The PDK used here is ASAP7 with modified .lib files: the timing, capacitance and power values were changed, while the .lef, .gds and wire RC files are unchanged. All results below are for the modified .lib, and differ from what the original PDK gives.

**src/rtl/dmem_arbiter.sv**
```systemverilog
// ============================================================================
// Module  : dmem_arbiter
// Purpose : Round-robin arbiter sharing one single-port data memory between
//           the pipeline (port A) and a loader/DMA (port B), with B burst lock.
// Revision: 1.0  initial release
// ============================================================================
`default_nettype none

module dmem_arbiter #(
    parameter int DATA_W   = 32,
    parameter int ADDR_W   = 32,
    parameter int DEPTH    = 1024,
    parameter int MAX_LOCK = 8
) (
    input  logic              clk,
    input  logic              rst_n,
    input  logic              a_req,
    input  logic              a_we,
    input  logic [ADDR_W-1:0] a_addr,
    input  logic [DATA_W-1:0] a_wdata,
    output logic              a_gnt,
    output logic              a_rvalid,
    output logic [DATA_W-1:0] a_rdata,
    output logic              a_err,
    input  logic              b_req,
    input  logic              b_we,
    input  logic [ADDR_W-1:0] b_addr,
    input  logic [DATA_W-1:0] b_wdata,
    input  logic              b_lock,
    output logic              b_gnt,
    output logic              b_rvalid,
    output logic [DATA_W-1:0] b_rdata,
    output logic              b_err,
    output logic              mem_en,
    output logic              mem_we,
    output logic [ADDR_W-3:0] mem_idx,
    output logic [DATA_W-1:0] mem_wdata,
    input  logic [DATA_W-1:0] mem_rdata
);

    localparam int CNT_W = $clog2(MAX_LOCK + 1);

    typedef enum logic [1:0] {
        IDLE   = 2'd0,
        LAST_B = 2'd1,
        LOCK   = 2'd2
    } state_t;

    state_t             state, state_nxt;
    logic               last_b, last_b_nxt;
    logic [CNT_W-1:0]   lock_cnt, lock_cnt_nxt;

    logic               lock_hold;
    logic               win_a, win_b, any_gnt;
    logic               sel_we, legal;
    logic [ADDR_W-1:0]  sel_addr;
    logic [DATA_W-1:0]  sel_wdata;

    logic               rsp_valid, rsp_b, rsp_read, rsp_err;
    logic [DATA_W-1:0]  rsp_data, rdata_mux;

    assign lock_hold = (state == LOCK) && b_lock && (lock_cnt < CNT_W'(MAX_LOCK));

    always_comb begin
        win_a = 1'b0;
        win_b = 1'b0;
        if (a_req && b_req) begin
            if (lock_hold || !last_b)
                win_b = 1'b1;
            else
                win_a = 1'b1;
        end else begin
            win_a = a_req;
            win_b = b_req;
        end
    end

    // Grants are masked while reset is asserted so every output drops at once.
    assign a_gnt   = win_a & rst_n;
    assign b_gnt   = win_b & rst_n;
    assign any_gnt = a_gnt | b_gnt;

    assign sel_we    = win_b ? b_we    : a_we;
    assign sel_addr  = win_b ? b_addr  : a_addr;
    assign sel_wdata = win_b ? b_wdata : a_wdata;
    assign legal     = (sel_addr[1:0] == 2'b00) &&
                       ({2'b00, sel_addr[ADDR_W-1:2]} < ADDR_W'(DEPTH));

    assign mem_en    = any_gnt & legal;
    assign mem_we    = mem_en & sel_we;
    assign mem_idx   = mem_en ? sel_addr[ADDR_W-1:2] : '0;
    assign mem_wdata = mem_en ? sel_wdata : '0;

    always_comb begin
        state_nxt    = state;
        last_b_nxt   = last_b;
        lock_cnt_nxt = lock_cnt;
        if (win_a) begin
            state_nxt    = IDLE;
            last_b_nxt   = 1'b0;
            lock_cnt_nxt = '0;
        end else if (win_b) begin
            last_b_nxt = 1'b1;
            if (b_lock) begin
                state_nxt = LOCK;
                if (state != LOCK)
                    lock_cnt_nxt = a_req ? CNT_W'(1) : '0;
                else if (a_req && (lock_cnt < CNT_W'(MAX_LOCK)))
                    lock_cnt_nxt = lock_cnt + CNT_W'(1);
            end else begin
                state_nxt    = LAST_B;
                lock_cnt_nxt = '0;
            end
        end
    end

    always_ff @(posedge clk or negedge rst_n) begin
        if (!rst_n) begin
            state    <= IDLE;
            last_b   <= 1'b1;
            lock_cnt <= '0;
        end else begin
            state    <= state_nxt;
            last_b   <= last_b_nxt;
            lock_cnt <= lock_cnt_nxt;
        end
    end

    // Writes echo their store data; reads take the memory output one cycle later.
    always_ff @(posedge clk or negedge rst_n) begin
        if (!rst_n) begin
            rsp_valid <= 1'b0;
            rsp_b     <= 1'b0;
            rsp_read  <= 1'b0;
            rsp_err   <= 1'b0;
            rsp_data  <= '0;
        end else begin
            rsp_valid <= any_gnt;
            rsp_b     <= win_b;
            rsp_read  <= any_gnt & legal & ~sel_we;
            rsp_err   <= any_gnt & ~legal;
            rsp_data  <= (any_gnt & legal & sel_we) ? sel_wdata : '0;
        end
    end

    assign rdata_mux = rsp_read ? mem_rdata : rsp_data;

    assign a_rvalid = rsp_valid & ~rsp_b;
    assign a_err    = rsp_err & ~rsp_b;
    assign a_rdata  = a_rvalid ? rdata_mux : '0;
    assign b_rvalid = rsp_valid & rsp_b;
    assign b_err    = rsp_err & rsp_b;
    assign b_rdata  = b_rvalid ? rdata_mux : '0;

endmodule

`default_nettype wire
```
**config.mk**
```make
export PLATFORM = asap7
export DESIGN_NAME = dmem_arbiter
export DESIGN_NICKNAME = d
export VERILOG_FILES = /design/src/rtl/dmem_arbiter.sv
export SDC_FILE = /design/constraint.sdc
export NUM_CORES = 1
export LEC_CHECK = 0
export BC_NLDM_LIB_FILES = /design/modified/asap7sc7p5t_AO_RVT_FF_nldm_211120.lib /design/modified/asap7sc7p5t_INVBUF_RVT_FF_nldm_220122.lib /design/modified/asap7sc7p5t_OA_RVT_FF_nldm_211120.lib /design/modified/asap7sc7p5t_SIMPLE_RVT_FF_nldm_211120.lib /design/modified/asap7sc7p5t_SEQ_RVT_FF_nldm_220123.lib
export BUFFER_PORTS_ARGS = -buffer_cell BUFx2_ASAP7_75t_R
export CORE_AREA = 1 1 12.4 12.6
export CORNER = BC
export CTS_BUF_LIST = BUFx8_ASAP7_75t_R
export DETAILED_ROUTE_END_ITERATION = 12
export DIE_AREA = 0 0 13.4 13.6
export GPL_TIMING_DRIVEN = 0
export HOLD_SLACK_MARGIN = 15.0
export PLACE_DENSITY_LB_ADDON = 0.3
export SYNTH_ARGS = -nofsm -noshare
export SYNTH_HDL_FRONTEND = slang
export SYNTH_SLANG_ARGS = --single-unit
```
**constraint.sdc**
```tcl
# times in ps, capacitances in fF
create_clock -name clk -period 210 [get_ports clk]
set_input_delay 31.5 -clock clk [delete_from_list [all_inputs] [get_ports clk]]
set_output_delay 31.5 -clock clk [all_outputs]
set_load 1 [all_outputs]
```
**asap7_excerpts/config.mk**
```make
# Some lines of asap7/config.mk
# A value set with ?= is a default, which the design's own settings replace.
export DONT_USE_CELLS          = *x1p*_ASAP7* *xp*_ASAP7*
export DONT_USE_CELLS          += SDF* ICG*
export IO_PLACER_H             ?= M4
export IO_PLACER_V             ?= M5
export MIN_ROUTING_LAYER       ?= M2
export MIN_CLK_ROUTING_LAYER   ?= M4
export MAX_ROUTING_LAYER       ?= M7
```
**asap7_excerpts/tech.lef**
```lef
# Some lines of asap7/lef/asap7_tech_1x_201209.lef
LAYER M2
  TYPE ROUTING ;
  DIRECTION HORIZONTAL ;
  WIDTH 0.018 ;
  PITCH 0.045 0.036 ;
END M2
LAYER M3
  TYPE ROUTING ;
  DIRECTION VERTICAL ;
  PITCH 0.036 ;
  WIDTH 0.018 ;
END M3
LAYER M4
  TYPE ROUTING ;
  DIRECTION HORIZONTAL ;
  PITCH 0.048 ;
  WIDTH 0.024 ;
END M4
LAYER M5
  TYPE ROUTING ;
  DIRECTION VERTICAL ;
  PITCH 0.048 ;
  WIDTH 0.024 ;
END M5
LAYER M6
  TYPE ROUTING ;
  DIRECTION HORIZONTAL ;
  PITCH 0.064 ;
  WIDTH 0.032 ;
END M6
LAYER M7
  TYPE ROUTING ;
  DIRECTION VERTICAL ;
  PITCH 0.064 ;
  WIDTH 0.032 ;
  TYPE ROUTING ;
  DIRECTION VERTICAL ;
END M7
# Some lines of asap7/lef/asap7sc7p5t_28_R_1x_220121a.lef
SITE asap7sc7p5t
  CLASS CORE ;
  SIZE 0.054 BY 0.270 ;
END asap7sc7p5t
```
**asap7_excerpts/setRC.tcl**
```tcl
# Some lines of asap7/setRC.tcl
# Resistance in kohm and capacitance in fF, per um of wire. Final timing uses extracted values instead.
set_layer_rc -layer M2 -resistance 4.62311E-02 -capacitance 1.84542E-01
set_layer_rc -layer M3 -resistance 3.63251E-02 -capacitance 1.53955E-01
set_layer_rc -layer M4 -resistance 2.03083E-02 -capacitance 1.89434E-01
set_layer_rc -layer M5 -resistance 1.93005E-02 -capacitance 1.71593E-01
set_layer_rc -layer M6 -resistance 1.18619E-02 -capacitance 1.76146E-01
set_layer_rc -layer M7 -resistance 1.25311E-02 -capacitance 1.47030E-01
set_wire_rc -signal -resistance 3.23151E-02 -capacitance 1.73323E-01
set_wire_rc -clock -resistance 5.13971E-02 -capacitance 1.44549E-01
```
**asap7_excerpts/modified/cells.lib**
```liberty
/* modified .lib: these are not the original PDK's values */
/* An excerpt, not the whole library; the values are the modified ones that the flow read. Cells:
   for some kinds of gate, the type with the most instances after synthesis (run 1). Some cells of
   the worst setup path after layout (run 1) are included. Some of that path's arcs have their delay
   table, with only the index points near the path's slews and loads. Where several tables fit an
   arc's edges, the slowest sets its delay; tables that set no delay on this path are left out.
   Further tables are examples, with their first few index points only. Units and nominal
   conditions, the same in each file, are given once. Everything else is left out. */
/* /design/modified/asap7sc7p5t_AO_RVT_FF_nldm_211120.lib (modified) */
library (asap7sc7p5t_AO_RVT_FF_nldm_211120) {
  delay_model : table_lookup;
  capacitive_load_unit (1,ff);
  leakage_power_unit : "1pW";
  time_unit : "1ps";
  voltage_unit : "1V";
  input_threshold_pct_fall : 50;
  input_threshold_pct_rise : 50;
  nom_voltage : 0.77;
  output_threshold_pct_fall : 50;
  output_threshold_pct_rise : 50;
  slew_lower_threshold_pct_fall : 10;
  slew_lower_threshold_pct_rise : 10;
  slew_upper_threshold_pct_fall : 90;
  slew_upper_threshold_pct_rise : 90;
  lu_table_template (delay_template_7x7_x1) {
    variable_1 : input_net_transition;
    variable_2 : total_output_net_capacitance;
  }
  cell (AO22x1_ASAP7_75t_R) {
    area : 0.13122;
    leakage_power () {
      value : 41.689;
    }
    pin (Y) {
      direction : output;
      function : "(A1 * A2) + (B1 * B2)";
      max_capacitance : 46.08;
      timing () {
        related_pin : "A2";
        timing_sense : positive_unate;
        timing_type : combinational;
        when : "(A1 * !B1 * B2)";
        cell_fall (delay_template_7x7_x1) {
          index_1 ("5, 10, 20");
          index_2 ("1.44, 2.88");
          values ( \
            "18.998, 22.7836", \
            "20.0687, 23.8834", \
            "22.1652, 25.9662" \
          );
        }
      }
    }
    pin (A1) {
      direction : input;
      capacitance : 0.373609;
    }
    pin (A2) {
      direction : input;
      capacitance : 0.405984;
    }
    pin (B1) {
      direction : input;
      capacitance : 0.395537;
    }
    pin (B2) {
      direction : input;
      capacitance : 0.419516;
    }
  }
}
/* /design/modified/asap7sc7p5t_INVBUF_RVT_FF_nldm_220122.lib (modified) */
library (asap7sc7p5t_INVBUF_RVT_FF_nldm_211120) {
  lu_table_template (delay_template_7x7_x1) {
    variable_1 : input_net_transition;
    variable_2 : total_output_net_capacitance;
  }
  power_lut_template (power_template_7x7_x1) {
    variable_1 : input_transition_time;
    variable_2 : total_output_net_capacitance;
  }
  cell (BUFx2_ASAP7_75t_R) {
    area : 0.0729;
    leakage_power () {
      value : 73.9318;
    }
    pin (Y) {
      direction : output;
      function : "A";
      max_capacitance : 92.16;
      timing () {
        related_pin : "A";
        timing_sense : positive_unate;
        timing_type : combinational;
        cell_fall (delay_template_7x7_x1) {
          index_1 ("5, 10");
          index_2 ("1.44, 2.88");
          values ( \
            "7.76916, 9.05119", \
            "8.71914, 10.0022" \
          );
        }
      }
      internal_power () {
        related_pin : "A";
        rise_power (power_template_7x7_x1) {
          index_1 ("5, 10, 20");
          index_2 ("1.44, 2.88, 5.76");
          values ( \
            "0.317683, 0.33218, 0.347568", \
            "0.308174, 0.320798, 0.335446", \
            "0.3001, 0.30892, 0.316766" \
          );
        }
      }
    }
    pin (A) {
      direction : input;
      capacitance : 0.646287;
    }
  }
  cell (INVx1_ASAP7_75t_R) {
    area : 0.04374;
    leakage_power () {
      value : 29.0284;
    }
    pin (Y) {
      direction : output;
      function : "!A";
      max_capacitance : 46.08;
    }
    pin (A) {
      direction : input;
      capacitance : 0.546973;
    }
  }
  cell (INVx3_ASAP7_75t_R) {
    area : 0.0729;
    pin (Y) {
      direction : output;
      function : "!A";
      max_capacitance : 92.16;
      timing () {
        related_pin : "A";
        timing_sense : negative_unate;
        timing_type : combinational;
        cell_rise (delay_template_7x7_x1) {
          index_1 ("20, 40");
          index_2 ("1.44, 2.88, 5.76, 11.52");
          values ( \
            "6.71717, 8.80777, 12.1132, 17.2403", \
            "8.9021, 11.7747, 16.2226, 22.9564" \
          );
        }
      }
    }
    pin (A) {
      direction : input;
      capacitance : 1.56756;
    }
  }
}
/* /design/modified/asap7sc7p5t_OA_RVT_FF_nldm_211120.lib (modified) */
library (asap7sc7p5t_OA_RVT_FF_nldm_211120) {
  lu_table_template (delay_template_7x7_x1) {
    variable_1 : input_net_transition;
    variable_2 : total_output_net_capacitance;
  }
  power_lut_template (power_template_7x7_x1) {
    variable_1 : input_transition_time;
    variable_2 : total_output_net_capacitance;
  }
  cell (OA211x2_ASAP7_75t_R) {
    area : 0.11664;
    leakage_power () {
      value : 85.6986;
    }
    pin (Y) {
      direction : output;
      function : "(A1 * B * C) + (A2 * B * C)";
      max_capacitance : 92.16;
      internal_power () {
        related_pin : "C";
        when : "(!A1 * A2 * B)";
        rise_power (power_template_7x7_x1) {
          index_1 ("5, 10");
          index_2 ("1.44, 2.88, 5.76");
          values ( \
            "0.220103, 0.225857, 0.234713", \
            "0.218061, 0.223621, 0.232553" \
          );
        }
      }
    }
    pin (A1) {
      direction : input;
      capacitance : 0.557401;
    }
    pin (A2) {
      direction : input;
      capacitance : 0.587532;
    }
    pin (B) {
      direction : input;
      capacitance : 0.450128;
    }
    pin (C) {
      direction : input;
      capacitance : 0.460679;
    }
  }
  cell (OAI21x1_ASAP7_75t_R) {
    area : 0.11664;
    pin (Y) {
      direction : output;
      function : "(!A1 * !A2) + (!B)";
      max_capacitance : 46.08;
      timing () {
        related_pin : "A1";
        timing_sense : negative_unate;
        timing_type : combinational;
        cell_fall (delay_template_7x7_x1) {
          index_1 ("10, 20");
          index_2 ("2.88, 5.76, 11.52");
          values ( \
            "8.08063, 12.2732, 20.5722", \
            "9.31018, 13.6478, 21.9985" \
          );
        }
      }
    }
    pin (A1) {
      direction : input;
      capacitance : 1.27639;
    }
    pin (A2) {
      direction : input;
      capacitance : 1.11129;
    }
    pin (B) {
      direction : input;
      capacitance : 1.42026;
    }
  }
}
/* /design/modified/asap7sc7p5t_SIMPLE_RVT_FF_nldm_211120.lib (modified) */
library (asap7sc7p5t_SIMPLE_RVT_FF_nldm_250407) {
  lu_table_template (delay_template_7x7) {
    variable_1 : input_net_transition;
    variable_2 : total_output_net_capacitance;
  }
  cell (AND2x2_ASAP7_75t_R) {
    area : 0.08748;
    cell_leakage_power : 53.0059;
    leakage_power () {
      value : 53.0059;
    }
    pin (Y) {
      direction : output;
      function : "(A * B)";
      max_capacitance : 92.16;
    }
    pin (A) {
      direction : input;
      capacitance : 0.63339;
    }
    pin (B) {
      direction : input;
      capacitance : 0.646252;
    }
  }
  cell (AND4x1_ASAP7_75t_R) {
    area : 0.10206;
    pin (Y) {
      direction : output;
      function : "(A * B * C * D)";
      max_capacitance : 46.08;
      timing () {
        related_pin : "B";
        timing_sense : positive_unate;
        timing_type : combinational;
        cell_rise (delay_template_7x7) {
          index_1 ("5, 10, 20");
          index_2 ("1.44, 2.88");
          values ( \
            "15.3307, 18.5216", \
            "15.9284, 19.1175", \
            "17.2237, 20.413" \
          );
        }
      }
    }
    pin (A) {
      direction : input;
      capacitance : 0.736501;
    }
    pin (B) {
      direction : input;
      capacitance : 0.687522;
    }
    pin (C) {
      direction : input;
      capacitance : 0.685564;
    }
    pin (D) {
      direction : input;
      capacitance : 0.705663;
    }
  }
  cell (NAND2x1_ASAP7_75t_R) {
    area : 0.08748;
    cell_leakage_power : 47.4648;
    leakage_power () {
      value : 47.4648;
    }
    pin (Y) {
      direction : output;
      function : "(!A) + (!B)";
      max_capacitance : 46.08;
      timing () {
        related_pin : "A";
        timing_sense : negative_unate;
        timing_type : combinational;
        cell_rise (delay_template_7x7) {
          index_1 ("5, 10, 20");
          index_2 ("0.72, 1.44, 2.88");
          values ( \
            "5.81621, 7.3179, 10.237", \
            "7.04549, 8.55615, 11.4951", \
            "9.22072, 11.0182, 14.073" \
          );
        }
      }
    }
    pin (A) {
      direction : input;
      capacitance : 1.1653;
    }
    pin (B) {
      direction : input;
      capacitance : 1.16699;
    }
  }
  cell (NOR3x1_ASAP7_75t_R) {
    area : 0.16038;
    cell_leakage_power : 34.4256;
    leakage_power () {
      value : 34.4256;
    }
    pin (Y) {
      direction : output;
      function : "(!A * !B * !C)";
      max_capacitance : 46.08;
      timing () {
        related_pin : "A";
        timing_sense : negative_unate;
        timing_type : combinational;
        cell_rise (delay_template_7x7) {
          index_1 ("5, 10, 20");
          index_2 ("0.72, 1.44, 2.88");
          values ( \
            "5.95968, 7.79331, 11.3184", \
            "7.17008, 9.02828, 12.5633", \
            "8.69931, 11.1454, 15.1992" \
          );
        }
      }
    }
    pin (A) {
      direction : input;
      capacitance : 1.2343;
    }
    pin (B) {
      direction : input;
      capacitance : 1.20098;
    }
    pin (C) {
      direction : input;
      capacitance : 1.16719;
    }
  }
  cell (OR4x1_ASAP7_75t_R) {
    area : 0.10206;
    cell_leakage_power : 72.3875;
    leakage_power () {
      value : 72.3875;
    }
    pin (Y) {
      direction : output;
      function : "(A) + (B) + (C) + (D)";
      max_capacitance : 46.08;
      timing () {
        related_pin : "A";
        timing_sense : positive_unate;
        timing_type : combinational;
        cell_rise (delay_template_7x7) {
          index_1 ("5, 10");
          index_2 ("0.72, 1.44, 2.88");
          values ( \
            "5.53801, 6.68146, 8.82591", \
            "6.32929, 7.47412, 9.62484" \
          );
        }
      }
    }
    pin (A) {
      direction : input;
      capacitance : 0.505836;
    }
    pin (B) {
      direction : input;
      capacitance : 0.472507;
    }
    pin (C) {
      direction : input;
      capacitance : 0.471497;
    }
    pin (D) {
      direction : input;
      capacitance : 0.485441;
    }
  }
  cell (TIEHIx1_ASAP7_75t_R) {
    area : 0.04374;
    cell_leakage_power : 0.665931;
    leakage_power () {
      value : 0.665931;
    }
    pin (H) {
      direction : output;
      function : "1";
    }
  }
}
/* /design/modified/asap7sc7p5t_SEQ_RVT_FF_nldm_220123.lib (modified) */
library (asap7sc7p5t_SEQ_RVT_FF_nldm_220123) {
  lu_table_template (delay_template_7x7) {
    variable_1 : input_net_transition;
    variable_2 : total_output_net_capacitance;
  }
  power_lut_template (passive_power_template_7x1) {
    variable_1 : input_transition_time;
  }
  cell (DFFASRHQNx1_ASAP7_75t_R) {
    area : 0.37908;
    leakage_power () {
      value : 186.858;
    }
    pin (QN) {
      direction : output;
      function : "IQN";
      max_capacitance : 46.08;
      timing () {
        related_pin : "CLK";
        timing_sense : non_unate;
        timing_type : rising_edge;
        cell_fall (delay_template_7x7) {
          index_1 ("5, 10");
          index_2 ("0.72, 1.44, 2.88");
          values ( \
            "33.2354, 36.801, 42.5485", \
            "34.6297, 38.1999, 43.948" \
          );
        }
      }
    }
    pin (CLK) {
      direction : input;
      capacitance : 0.472963;
      internal_power () {
        when : "(!D * !RESETN * !SETN * !QN)";
        rise_power (passive_power_template_7x1) {
          index_1 ("5, 10, 20");
          values ( \
            "0.431505, 0.425261, 0.419214" \
          );
        }
      }
    }
    pin (D) {
      direction : input;
      capacitance : 0.586023;
    }
    pin (RESETN) {
      direction : input;
      capacitance : 0.754734;
    }
    pin (SETN) {
      direction : input;
      capacitance : 1.09459;
    }
    ff (IQN,IQNN) {
      clear : "!SETN";
      clocked_on : "CLK";
      next_state : "!D";
      preset : "!RESETN";
    }
  }
}
```
The following results are with the modified .lib, not the original.
* After elaboration in Yosys (flattened, before gate mapping)
Cells that the tools add are included.
Widths: inputs -> output; s select.
** Cells by class
- Add/subtract/negate cells :: 1
- Magnitude comparators :: 2
- Eq/ne operators :: 3
- Muxes and demuxes :: 24
- Bitwise gates (word level) :: 14
- Reductions and logical operators :: 10
** Operator list (count)
- $mux 32 :: 7
- $lt 30x11->1 const B :: 1
- $mux 30 :: 1
- $mux 4 :: 5
- $and 1x1->1 :: 10
- $mux 1 :: 8
- $mux 2 :: 3
- $logic_and 1x1->1 :: 5
- $add 4x1->4 const B :: 1
- $lt 4x4->1 const B :: 1
- $ne 4x1->1 const B :: 1
- $not 1->1 :: 3
- $eq 2x2->1 const B :: 1
- $logic_not 2->1 :: 1
- $ne 2x2->1 const B :: 1
- $reduce_and 2->1 :: 1
- $reduce_bool 2->1 :: 1
- $logic_not 1->1 :: 1
- $logic_or 1x1->1 :: 1
- $or 1x1->1 :: 1
** Word-level totals
- Register bits :: 43
- Input bits :: 167
- Output and inout port bits :: 134
- Logic and storage cells :: 62

* Logic depth before layout (Yosys ltp)
Gate-level depths: netlist (run 1).
- Word-level depth :: 12
- Depth in mapped cells :: 8
- Mapped depth without buffers :: 6

* Least setup slack after synthesis (run 1)
Ideal clock, no wire load.
- Path kind :: register to output
- From :: reg state[1]
- To :: out mem_wdata[10]
- Data arrival time :: 132.0 ps
- Data required time :: 178.5 ps
- Setup slack :: 46.5 ps
- Stages on the path, launching flop included :: 7
- Path buffers :: 1
- Cell sequence :: DFFASRHQNx1 -> INVx3 -> AND4x1 -> OAI21x1 -> BUFx2 -> AO22x1 -> OA211x2
** Between the ends
- Cells in the longest elaborated chain, start to end :: 11
- Elaborated cells between the ends (all ways) :: 18
- Those cells by class :: order compare: 1; eq/ne: 1; mux: 7; bitwise: 4; reduce/logical: 5
** Ends and longest elaborated chain
- start, declared :: line 49 : state_t state, state_nxt;
- start signal, assigned :: line 123 : state <= state_nxt;
- $eq 2x2->1 (*) :: line 62 : assign lock_hold = (state == LOCK) && b_lock && (lock_cnt < CNT_W'(MAX_LOCK));
- $logic_and 1x1->1 (*) (2 in a row) :: line 62
- $logic_or 1x1->1 (*) :: line 68 : if (lock_hold || !last_b)
- $mux 1 :: line 68
- $mux 1 :: line 67 : if (a_req && b_req) begin
- $mux 32 :: line 84 : assign sel_addr = win_b ? b_addr : a_addr;
- $lt 30x11->1 / $logic_not 2->1 (equally long branches) :: line 87, 86
- $logic_and 1x1->1 :: line 86 : assign legal = (sel_addr[1:0] == 2'b00) &&
- $and 1x1->1 :: line 89 : assign mem_en = any_gnt & legal;
- $mux 32 (*) :: line 92 : assign mem_wdata = mem_en ? sel_wdata : '0;
- end, declared :: line 37 : output logic [DATA_W-1:0] mem_wdata,
Every way passes the cells marked *; elsewhere a longest branch is shown, timed or not.

* Worst setup path in the final report (run 1)
- From :: reg state[1]
- To :: out mem_wdata[24]
Same word-level chain as after synthesis.

* The excerpt's cells in the synthesized netlist (run 1)
** Instances and area
- OA211x2 :: count 128, area of all instances 14.930 µm²
- BUFx2 :: count 66, area of all instances 4.811 µm²
- DFFASRHQNx1 :: count 43, area of all instances 16.300 µm²
- AND2x2 :: count 42, area of all instances 3.674 µm²
- AO22x1 :: count 34, area of all instances 4.461 µm²
- NAND2x1 :: count 33, area of all instances 2.887 µm²
- INVx1 :: count 14, area of all instances 0.612 µm²
- OR4x1 :: count 7, area of all instances 0.714 µm²
- OAI21x1 :: count 5, area of all instances 0.583 µm²
- NOR3x1 :: count 3, area of all instances 0.481 µm²
- AND4x1 :: count 3, area of all instances 0.306 µm²
- INVx3 :: count 1, area of all instances 0.073 µm²
- TIEHIx1 :: count 1, area of all instances 0.044 µm²
- types not in the excerpt (16) :: count 70, area of all instances 6.926 µm²
- all cells :: count 450, area of all instances 56.804 µm²

* Cell delays on the worst setup path of the routed design (run 1)
Loads are pin plus wire capacitance. Wire resistance can move a delay away from a plain table lookup.
** Start of the path
- Path kind :: register to output
- Clock arrival at the launching flip-flop :: 21.1 ps
** Arc by arc
- DFFASRHQNx1 :: pins CLK->QN, edges rise->fall, input wire delay 0.0 ps, slew at the input 7.6 ps, output load 2.79 fF, cell delay 42.8 ps, arrival at the output 63.9 ps
- INVx3 :: pins A->Y, edges fall->rise, input wire delay 0.2 ps, slew at the input 24.3 ps, output load 3.31 fF, cell delay 9.9 ps, arrival at the output 74.0 ps
- AND4x1 :: pins B->Y, edges rise->rise, input wire delay 0.2 ps, slew at the input 12.2 ps, output load 2.69 fF, cell delay 18.8 ps, arrival at the output 93.0 ps
- OAI21x1 :: pins A1->Y, edges rise->fall, input wire delay 0.3 ps, slew at the input 15.0 ps, output load 3.58 fF, cell delay 9.6 ps, arrival at the output 102.9 ps
- BUFx3 :: pins A->Y, edges fall->fall, input wire delay 0.1 ps, slew at the input 15.2 ps, output load 4.86 fF, cell delay 10.5 ps, arrival at the output 113.6 ps
- BUFx3 :: pins A->Y, edges fall->fall, input wire delay 0.7 ps, slew at the input 7.7 ps, output load 6.24 fF, cell delay 9.9 ps, arrival at the output 124.1 ps
- AO22x1 :: pins A2->Y, edges fall->fall, input wire delay 0.9 ps, slew at the input 8.9 ps, output load 1.52 fF, cell delay 20.0 ps, arrival at the output 145.0 ps
- OA211x2 :: pins B->Y, edges fall->fall, input wire delay 0.2 ps, slew at the input 11.5 ps, output load 1.34 fF, cell delay 19.7 ps, arrival at the output 164.9 ps
- BUFx2 :: pins A->Y, edges fall->fall, input wire delay 0.2 ps, slew at the input 7.9 ps, output load 1.60 fF, cell delay 8.4 ps, arrival at the output 173.5 ps
** End of the path
- Data arrival time :: 173.7 ps
- Data required time :: 178.5 ps
- Setup slack :: 4.8 ps

The following results are with the modified .lib, not the original.
==> flow_summary.yaml, run 1 <==
status:
  status: "complete, no violations"
timing:
  finalCritPeriodShare_pct: 97.7
  maxSlewViolCount: 0
  grt_setup_unrepaired: "false"
  fmax_mhz: 4870
  setup_viol: 0
  worst_slew_pin_slew_ps: 107
  fin_skew_ps: 1.34
  period_minus_slack_ps: 205
  final_hold_viol_count: 0
  slew_headroom_pct: 66.6
  tns_ps: 0
synthesis:
  synth-seq-cells: 43
  synthCells: 450
  yosys.area_share.adder_pct: 0
  yosys.area.top_type_share_pct: 28.7
  synth_common_cells: "128 x OA211x2, 66 x BUFx2, 43 x DFFASRHQNx1"
  ys_warn_count: 1
  synth_xor_area_share_pct: 0
  yosysMostFrequentCell: "OA211x2"
  synth-compound-area-share_pct: 39.2
  yosys.area.top_type: "DFFASRHQNx1"
  synth_ff_type: "DFFASRHQNx1"
  async_flop_share_pct: 100
  synth.area.top_cells: "DFFASRHQNx1 29%, OA211x2 26%, BUFx2 8.5%"
  synth_comb_area_leader: "compound AO/OA/AOI/OAI gates"
  synth_cell_types: 29
  synthSimpleGateAreaFrac_pct: 20.8
  seq_area_frac_synth_pct: 28.7
  syn_area_per_cell_um2: 0.126
  syn_area_um2: 56.8
clock_tree:
  htree_num_levels: 2
  numCtsBuffers: 5
  clockBufferDepth: 2
  cts_tree: "done"
  hold_buffers: 0
  clkSlewWorstSetupHoldPaths_ps: 8
  cts_root_buffer: "BUFx8"
  insertion_delay_ps: 21
  ctsResizeCount: 0
  cts_sinks: 43
critical_path:
  critPathLaunchType: "flip-flop"
  crit_type: "reg -> out"
  reg2reg_slack_ps: 53
  arrival_ps: 174
  required_ps: 179
  end_kind: "primary output"
  path_max_fanout: 10
detailed_routing:
  drt_iter0_markers: 157
  vias_per_cell: 6.75
  vias: 5980
  m4_length_um: 253
  routed-wl-m3_um: 805
  avgRoutedWirePerCell_um: 2.04
  ant_nets: 0
  wirelength_m2_um: 587
  drt-total-wl_um: 1810
  dr.pass1.iters: 4
  drc: 0
global_routing:
  grt_pass1_wl_um: 2750
  first_global_vias: 5765
  grt_max_degree: 46
  grt_overflow_total: 0
  grtUsageTotal_pct: 11.5
place:
  dpl-instance-area_um2: 82.3
  hpwl_um: 1590
  io_buffers: 280
  place.gp.congestion: 0.614
finish:
  num-fill-cells: 741
  final_area_um2: 83.7
  antennaDiodeCount: 0
  drive_gt1_share_pct: 69.3
  fin_nets: 968
  syn_to_final_growth_pct: 47.4
flow_run:
  cap_violations: 0
die:
  rows: 42
  core_area_um2: 129
  initial_core_util_pct: 44.2
  ios: 301
  die_w_um: 13.4
  die_area_um2: 182
  die_height_um: 13.6
pwr:
  power.density_nw_per_um2: 9190
  vdd_drop_max_mv: 3.43
  leakage_nw: 41.0
min_path:
  hp-class: "in -> async"
-- per-stage QoR --
stage          hold slack [ps]  utilization [%]  total power [mW]  setup WS (ps)  cells
2_1_floorplan             8.03                -             0.374           46.5    511
3_3_place_gp              39.7             64.0             0.490           26.1    875
3_5_place_dp              40.4             64.0             0.493           25.9    875
4_1_cts                   18.8             64.9             0.765           2.21    883
5_1_grt                   16.2             65.1             0.791           1.64    886
6_report                  13.6             65.1             0.770           4.76    886
-- where the power goes --
group | internal, mW | switching, mW
logic | 0.154 | 0.104
clock network | 0.167 | 0.107
registers | 0.234 | 0.00363
-- state kept, by name, indices dropped and copies added, names as in the netlist --
name and count:
rsp_data 32, lock_cnt 4, state 2, last_b 1, rsp_b 1, rsp_err 1
rsp_read 1, rsp_valid 1
-- metal layers --
layer | share of wire (%) | track usage, % | vias up
M1 | - | - | 2317
M2 | 32 | 22.5 | 2961
M3 | 45 | 22.6 | 516
M4 | 14 | 6.17 | 182
M5 | 8.9 | 5.57 | 2
M6 | 0 | 0 | 2
M7 | 0 | 0 | -
-- area by class of cell --
cell class	instances	area [um^2]	share of cell area, %
multi-input combinational	316	34.0	40.7
timing repair buffer	283	20.7	24.7
sequential	43	16.3	19.5
buffer	72	5.54	6.62
tie	63	2.76	3.29
tap	84	2.45	2.93
clock buffer	5	0.875	1.04
inverter	17	0.831	0.993
clock inverter	3	0.262	0.313
-- logic make-up (layout without fill, tap and decap cells) --
kind of cell | after synthesis | count (layout)
AO/OA/AOI/OAI | 188 | 188
buffers and inverters | 89 | 380
flip-flops | 43 | 43
other | 2 | 63
AND/OR/NAND/NOR | 128 | 128
-- cell usage in the layout, fill, tap and decap left out, drive strengths merged --
master and count:
AND2 44, AND3 24, AND4 3, AO21 3, AO22 34, AO31 1, AO32 3, BUF 360
DFFASRHQN 43, INV 20, NAND2 33, NOR2 3, NOR3 3, OA21 14, OA211 128, OAI21 5
OR2 3, OR3 4, OR4 7, OR5 4, TIEHI 43, TIELO 20
-- final timing paths --
check / startpoint / to / cells after the start
max: state[1]$_DFFE_PN0P_ / mem_wdata[24] / 8
min: rst_n / state[0]$_DFFE_PN0P_ / 1
max reg2reg: state[1]$_DFFE_PN0P_ / rsp_data[27]$_DFF_PN0_ / 9
min reg2reg: last_b$_DFFE_PN1P_ / last_b$_DFFE_PN1P_ / 2
max in group asynchronous: rst_n / last_b$_DFFE_PN1P_ / 1
min in group clk: a_req / last_b$_DFFE_PN1P_ / 3
-- timing repair --
| action | in CTS | in global routing |
|---|---|---|
| setup buffers | 0 | 3 |
| endpoints found under the setup margin | 0 | 42 |
| endpoints found under the hold margin | 0 | 0 |
-- critical path: stages (launching register included) --
cell and delay [ps]:
DFFASRHQNx1 43, INVx3 10, AND4x1 19, OAI21x1 10, BUFx3 11, BUFx3 10, AO22x1 20, OA211x2 20
BUFx2 8
Power figures use the tool's default switching activity.
==> run 2: changes to the inputs <==
--- a/config.mk
+++ b/config.mk
@@ -7,14 +7,15 @@
 export LEC_CHECK = 0
 export BC_NLDM_LIB_FILES = /design/modified/asap7sc7p5t_AO_RVT_FF_nldm_211120.lib /design/modified/asap7sc7p5t_INVBUF_RVT_FF_nldm_220122.lib /design/modified/asap7sc7p5t_OA_RVT_FF_nldm_211120.lib /design/modified/asap7sc7p5t_SIMPLE_RVT_FF_nldm_211120.lib /design/modified/asap7sc7p5t_SEQ_RVT_FF_nldm_220123.lib
 export BUFFER_PORTS_ARGS = -buffer_cell BUFx2_ASAP7_75t_R
-export CORE_AREA = 1 1 12.4 12.6
+export CORE_AREA = 1 1 14.9 15.1
 export CORNER = BC
 export CTS_BUF_LIST = BUFx8_ASAP7_75t_R
 export DETAILED_ROUTE_END_ITERATION = 12
-export DIE_AREA = 0 0 13.4 13.6
+export DIE_AREA = 0 0 15.9 16.1
 export GPL_TIMING_DRIVEN = 0
 export HOLD_SLACK_MARGIN = 15.0
 export PLACE_DENSITY_LB_ADDON = 0.3
+export SLEW_MARGIN = 20
 export SYNTH_ARGS = -nofsm -noshare
 export SYNTH_HDL_FRONTEND = slang
 export SYNTH_SLANG_ARGS = --single-unit
The following results are with the modified .lib, not the original.
==> run 2 against run 1 <==
  * Sequential cell count did not move
  * Sequential share of layout area fell by 0.11 points
  * Cell count rose by 1.9%
  * Hold slack got worse by 1.5 ps
  * Largest power group unchanged
  * Largest cell class unchanged
  * Final area rose by 0.59%
  * First-iteration DRC count fell by 3.8%
==> flow_summary.yaml, run 2 (synthesis gave the netlist of run 1 again) <==
clock_tree:
  numCtsBuffers: 5
  insertion_delay_ps: 21
  cts_root_buffer: "BUFx8"
  cts_sinks: 43
  htree_num_levels: 2
  clockBufferDepth: 2
  cts_tree: "done"
  hold_buffers: 0
  clkSlewWorstSetupHoldPaths_ps: 8
pwr:
  vdd_drop_max_mv: 3.64
  power.density_nw_per_um2: 9100
  leakage_nw: 41.0
  design_power_total_mw: 0.766
die:
  die_w_um: 15.9
  ios: 301
  die_height_um: 16.1
  rows: 51
  die_area_um2: 256
  core_area_um2: 190
  initial_core_util_pct: 29.8
finish:
  antennaDiodeCount: 0
  final_area_um2: 84.2
  num-fill-cells: 1106
  utilization_pct: 44.2
  largest_register_ffs: 32
  fin_nets: 967
  syn_to_final_growth_pct: 48.3
  reg.largest.list: "rsp_data (32), lock_cnt (4), state (2)"
  fin_cells: 903
  layout_commonest_cell: "BUFx2"
  final_cell_mix: "346 x BUFx2, 128 x OA211x2, 43 x DFFASRHQNx1, 43 x TIEHIx1, 42 x AND2x2"
  regMostFlops: "rsp_data"
  drive_gt1_share_pct: 69.5
timing:
  finalCritPeriodShare_pct: 98.1
  grt_setup_unrepaired: "true"
  maxSlewViolCount: 0
  slew_headroom_pct: 66.3
  worst_slew_pin_slew_ps: 108
  period_minus_slack_ps: 206
  setup_viol: 0
  final_hold_viol_count: 0
  fin_skew_ps: 1.55
  tns_ps: 0
  fmax_mhz: 4860
detailed_routing:
  dr.pass1.iters: 4
  ant_nets: 0
  drt-total-wl_um: 2020
  drc: 0
  drt_iter0_markers: 151
  vias: 5962
  vias_per_cell: 6.60
  avgRoutedWirePerCell_um: 2.23
global_routing:
  grt_pass1_wl_um: 2950
  grtUsageTotal_pct: 9.05
  m3_usage_pct: 16.3
  grt_overflow_total: 0
  m4_usage_pct: 5.92
  grtUsagem2_pct: 19.1
  busiest_layer: "M2"
  first_global_vias: 5636
  grt_max_degree: 46
critical_path:
  r2r_start: "last_b$_DFFE_PN1P_"
  crit_type: "reg -> out"
  r2r_cells: 9
  end_kind: "primary output"
  arrival_ps: 174
  required_ps: 179
  path_max_fanout: 10
  reg2reg_slack_ps: 51
  r2r-end: "rsp_data[23]$_DFF_PN0_"
  critPathLaunchType: "flip-flop"
min_path:
  hp-class: "in -> async"
place:
  io_buffers: 280
  hpwl_um: 1750
  dp_cells: 893
  dpl-instance-area_um2: 82.9
  place.gp.congestion: 0.601
status:
  status: "complete, no violations"
flow_run:
  cap_violations: 0
run 2: cell types whose count changed in the layout (fill, tap and decap cells not counted), sizes merged:
cell  before  now
BUF      360  359
run 2: worst max path at each step:
stage / from / endpoint / slack (ps) / cells past startpoint
floorplan: state[1]$_DFFE_PN0P_ / mem_wdata[10] / 47 / 6
global placement: state[1]$_DFFE_PN0P_ / mem_wdata[17] / 22 / 7
detailed placement: state[1]$_DFFE_PN0P_ / mem_wdata[15] / 22 / 7
CTS: state[1]$_DFFE_PN0P_ / mem_wdata[15] / 4 / 8
global route: state[1]$_DFFE_PN0P_ / mem_wdata[16] / -0.2 / 8
finish: state[1]$_DFFE_PN0P_ / mem_wdata[18] / 4 / 8
run 2: critical path, cell delays in order, from the launching register on:
cell and delay (ps):
DFFASRHQNx1 43, INVx3 10, AND4x1 19, OAI21x1 7
BUFx6f 9, BUFx2 12, AO22x1 22, OA211x2 19
BUFx2 9
run 2: area by class of cell:
type,instances,area [um^2],area share (%)
tie cells,63,2.76,3.27
repair buffers,282,20.6,24.5
clock buffers,5,0.875,1.04
multi-input cells,316,34.1,40.5
inverters,17,0.831,0.987
plain buffers,72,5.54,6.58
clock inverters,3,0.219,0.260
well taps,102,2.97,3.53
flip-flops and latches,43,16.3,19.4
run 2: per-stage QoR:
step | setup WS [ps] | hold WS, ps
4_1_cts | 4.32 | 17.6
2_1_floorplan | 46.5 | 8.03
3_3_place_gp | 22.3 | 40.9
3_5_place_dp | 22.1 | 40.5
5_1_grt | -0.161 | 15.3
6_report | 4.05 | 12.1
run 2: timing repair:
action,in CTS,in global routing
setup endpoints to repair,3,3
gates resized for setup,0,3
pin swaps,1,0
setup buffers,2,0
run 2: routing by layer:
metal | routed length (um) | up-vias
M2 | 716 | 3019
M4 | 321 | 133
M5 | 130 | 0
M7 | 0 | -
M3 | 846 | 495
M6 | 0 | 0
M1 | - | 2315
run 2: report_power, final:
| part | switching [mW] | internal, mW | total (mW) |
|---|---|---|---|
| Sequential | 0.00489 | 0.234 | 0.239 |
| Clock | 0.105 | 0.164 | 0.268 |
| Combinational | 0.104 | 0.155 | 0.259 |
| Total | 0.213 | 0.553 | 0.766 |
==> run 3: changes to the inputs <==
--- a/config.mk
+++ b/config.mk
@@ -6,12 +6,12 @@
 export NUM_CORES = 1
 export LEC_CHECK = 0
 export BC_NLDM_LIB_FILES = /design/modified/asap7sc7p5t_AO_RVT_FF_nldm_211120.lib /design/modified/asap7sc7p5t_INVBUF_RVT_FF_nldm_220122.lib /design/modified/asap7sc7p5t_OA_RVT_FF_nldm_211120.lib /design/modified/asap7sc7p5t_SIMPLE_RVT_FF_nldm_211120.lib /design/modified/asap7sc7p5t_SEQ_RVT_FF_nldm_220123.lib
-export BUFFER_PORTS_ARGS = -buffer_cell BUFx2_ASAP7_75t_R
 export CORE_AREA = 1 1 14.9 15.1
 export CORNER = BC
 export CTS_BUF_LIST = BUFx8_ASAP7_75t_R
 export DETAILED_ROUTE_END_ITERATION = 12
 export DIE_AREA = 0 0 15.9 16.1
+export DONT_BUFFER_PORTS = 1
 export GPL_TIMING_DRIVEN = 0
 export HOLD_SLACK_MARGIN = 15.0
 export PLACE_DENSITY_LB_ADDON = 0.3
The following results are with the modified .lib, not the original.
==> run 3 against run 2 <==
  * Global-route usage fell by 0.54 points
  * Critical path depth fell by 1
  * Final area fell by 24%
  * Maximum frequency rose by 1.9%
  * Combinational power fell by 37%
  * Cell count fell by 30%
  * Hold slack improved by 5.1 ps
  * Largest cell class unchanged
==> flow_summary.yaml, run 3 (synthesis gave the netlist of run 1 again) <==
clock_tree:
  insertion_delay_ps: 22
  cts_tree: "done"
  cts_root_buffer: "BUFx8"
  ctsResizeCount: 0
  numCtsBuffers: 5
  cts_sinks: 43
  clkSlewWorstSetupHoldPaths_ps: 8
  clockBufferDepth: 2
  htree_num_levels: 2
detailed_routing:
  vias: 5027
  drt_iter0_markers: 158
  dr.pass1.iters: 4
  drt-total-wl_um: 1960
  drc: 0
  ant_nets: 0
  avgRoutedWirePerCell_um: 3.12
  vias_per_cell: 8.00
finish:
  final_cell_mix: "128 x OA211x2, 70 x BUFx2, 43 x DFFASRHQNx1, 43 x TIEHIx1, 42 x AND2x2"
  drive_gt1_share_pct: 53.0
  layout_commonest_cell: "OA211x2"
  regMostFlops: "rsp_data"
  utilization_pct: 33.7
  num-fill-cells: 965
  reg.largest.list: "rsp_data (32), lock_cnt (4), state (2)"
  antennaDiodeCount: 0
  largest_register_ffs: 32
  fin_nets: 692
  syn_to_final_growth_pct: 12.8
flow_run:
  cap_violations: 0
place:
  hpwl_um: 1710
  io_buffers: 0
  place.gp.congestion: 0.646
timing:
  final_hold_viol_count: 0
  slew_headroom_pct: 70.9
  fmax_mhz: 4950
  worst_slew_pin_slew_ps: 93.3
  finalCritPeriodShare_pct: 96.2
  setup_viol: 0
  tns_ps: 0
  grt_setup_unrepaired: "false"
  fin_skew_ps: 1.55
  maxSlewViolCount: 0
  period_minus_slack_ps: 202
die:
  ios: 301
  core_area_um2: 190
  die_area_um2: 256
  initial_core_util_pct: 29.8
  rows: 51
  die_height_um: 16.1
  die_w_um: 15.9
critical_path:
  cpMaxStageDelayCell: "DFFASRHQNx1"
  crit_chain: "INVx3, AND4x1, OAI21x1, BUFx3, BUFx2, AO22x1, OA211x2"
  required_ps: 179
  end_kind: "primary output"
  reg2reg_slack_ps: 50
  arrival_ps: 171
  critPathLaunchType: "flip-flop"
  crit_type: "reg -> out"
  path_max_fanout: 10
  critPathMaxStageDelay_ps: 44
pwr:
  clkPwrFrac_pct: 39.9
  design_power_total_mw: 0.670
  power.density_nw_per_um2: 10500
  pwr-share-seq_pct: 35.7
  power_switching_mw: 0.193
  internal_power_mw: 0.477
  leakage_nw: 28.3
  switching_share_pct: 28.8
  vdd_drop_max_mv: 4.19
  pwr-share-comb_pct: 24.4
global_routing:
  grt_pass1_wl_um: 2700
  grt_max_degree: 44
  first_global_vias: 4634
  grt_overflow_total: 0
  grtUsageTotal_pct: 8.52
status:
  status: "complete, no violations"
min_path:
  hp-class: "in -> reg"
## run 3: area by class of cell
cell class                 instances  area (um^2)  area share, %
multi-input combinational        316         34.0           53.1
sequential                        43         16.3           25.4
buffer                            72         5.54           8.64
tap                              102         2.97           4.64
tie                               63         2.76           4.30
clock buffer                       5        0.875           1.36
inverter                          17        0.831           1.30
timing repair buffer               7        0.554          0.864
clock inverter                     3        0.219          0.341
## run 3: routing by layer
metal	vias up	GRT usage (%)	wire, um
M1	1765	-	-
M2	2567	17.6	664
M3	550	15.4	821
M4	145	5.43	327
M5	0	3.82	148
M6	0	0	0
M7	-	0	0
## run 3: worst max-delay path: cells and delay by family, from the launching register on
family,cells,cell delay (ps)
AO/OA/AOI/OAI,3,52
buffers and inverters,3,31
flip-flops,1,44
AND/OR/NAND/NOR,1,19
## run 3: power by group through the flow
stage	sequential (mW)	clock [mW]	combinational (mW)
floorplan	0.242	0	0.132
global placement	0.243	0	0.149
detailed placement	0.243	0	0.151
CTS	0.239	0.270	0.158
global route	0.239	0.280	0.171
finish	0.239	0.268	0.163
## run 3: final timing paths
kind                                 startpoint                      to  cells after the start
max                        state[1]$_DFFE_PN0P_            mem_wdata[4]                      7
min                                      b_lock    state[0]$_DFFE_PN0P_                      2
max reg2reg                state[1]$_DFFE_PN0P_  rsp_data[29]$_DFF_PN0_                      9
min reg2reg                  last_b$_DFFE_PN1P_      last_b$_DFFE_PN1P_                      1
max in group asynchronous                 rst_n      last_b$_DFFE_PN1P_                      2
min in group asynchronous                 rst_n    state[0]$_DFFE_PN0P_                      2
## run 3: repair_timing
action	CTS	global route
setup buffers	0	3
hold endpoints to repair	45	1
setup endpoints to repair	0	7
hold buffers	3	1
## run 3: metrics by stage
stage               area (um^2)  cells  hold WS, ps  setup WS [ps]
floorplan                  59.5    511         8.03           46.5
global placement           62.4    613         21.7           29.0
detailed placement         62.4    613         21.2           27.4
CTS                        63.8    624         16.5           3.29
global route               64.1    628         17.0           4.00
finish                     64.1    628         17.2           7.92
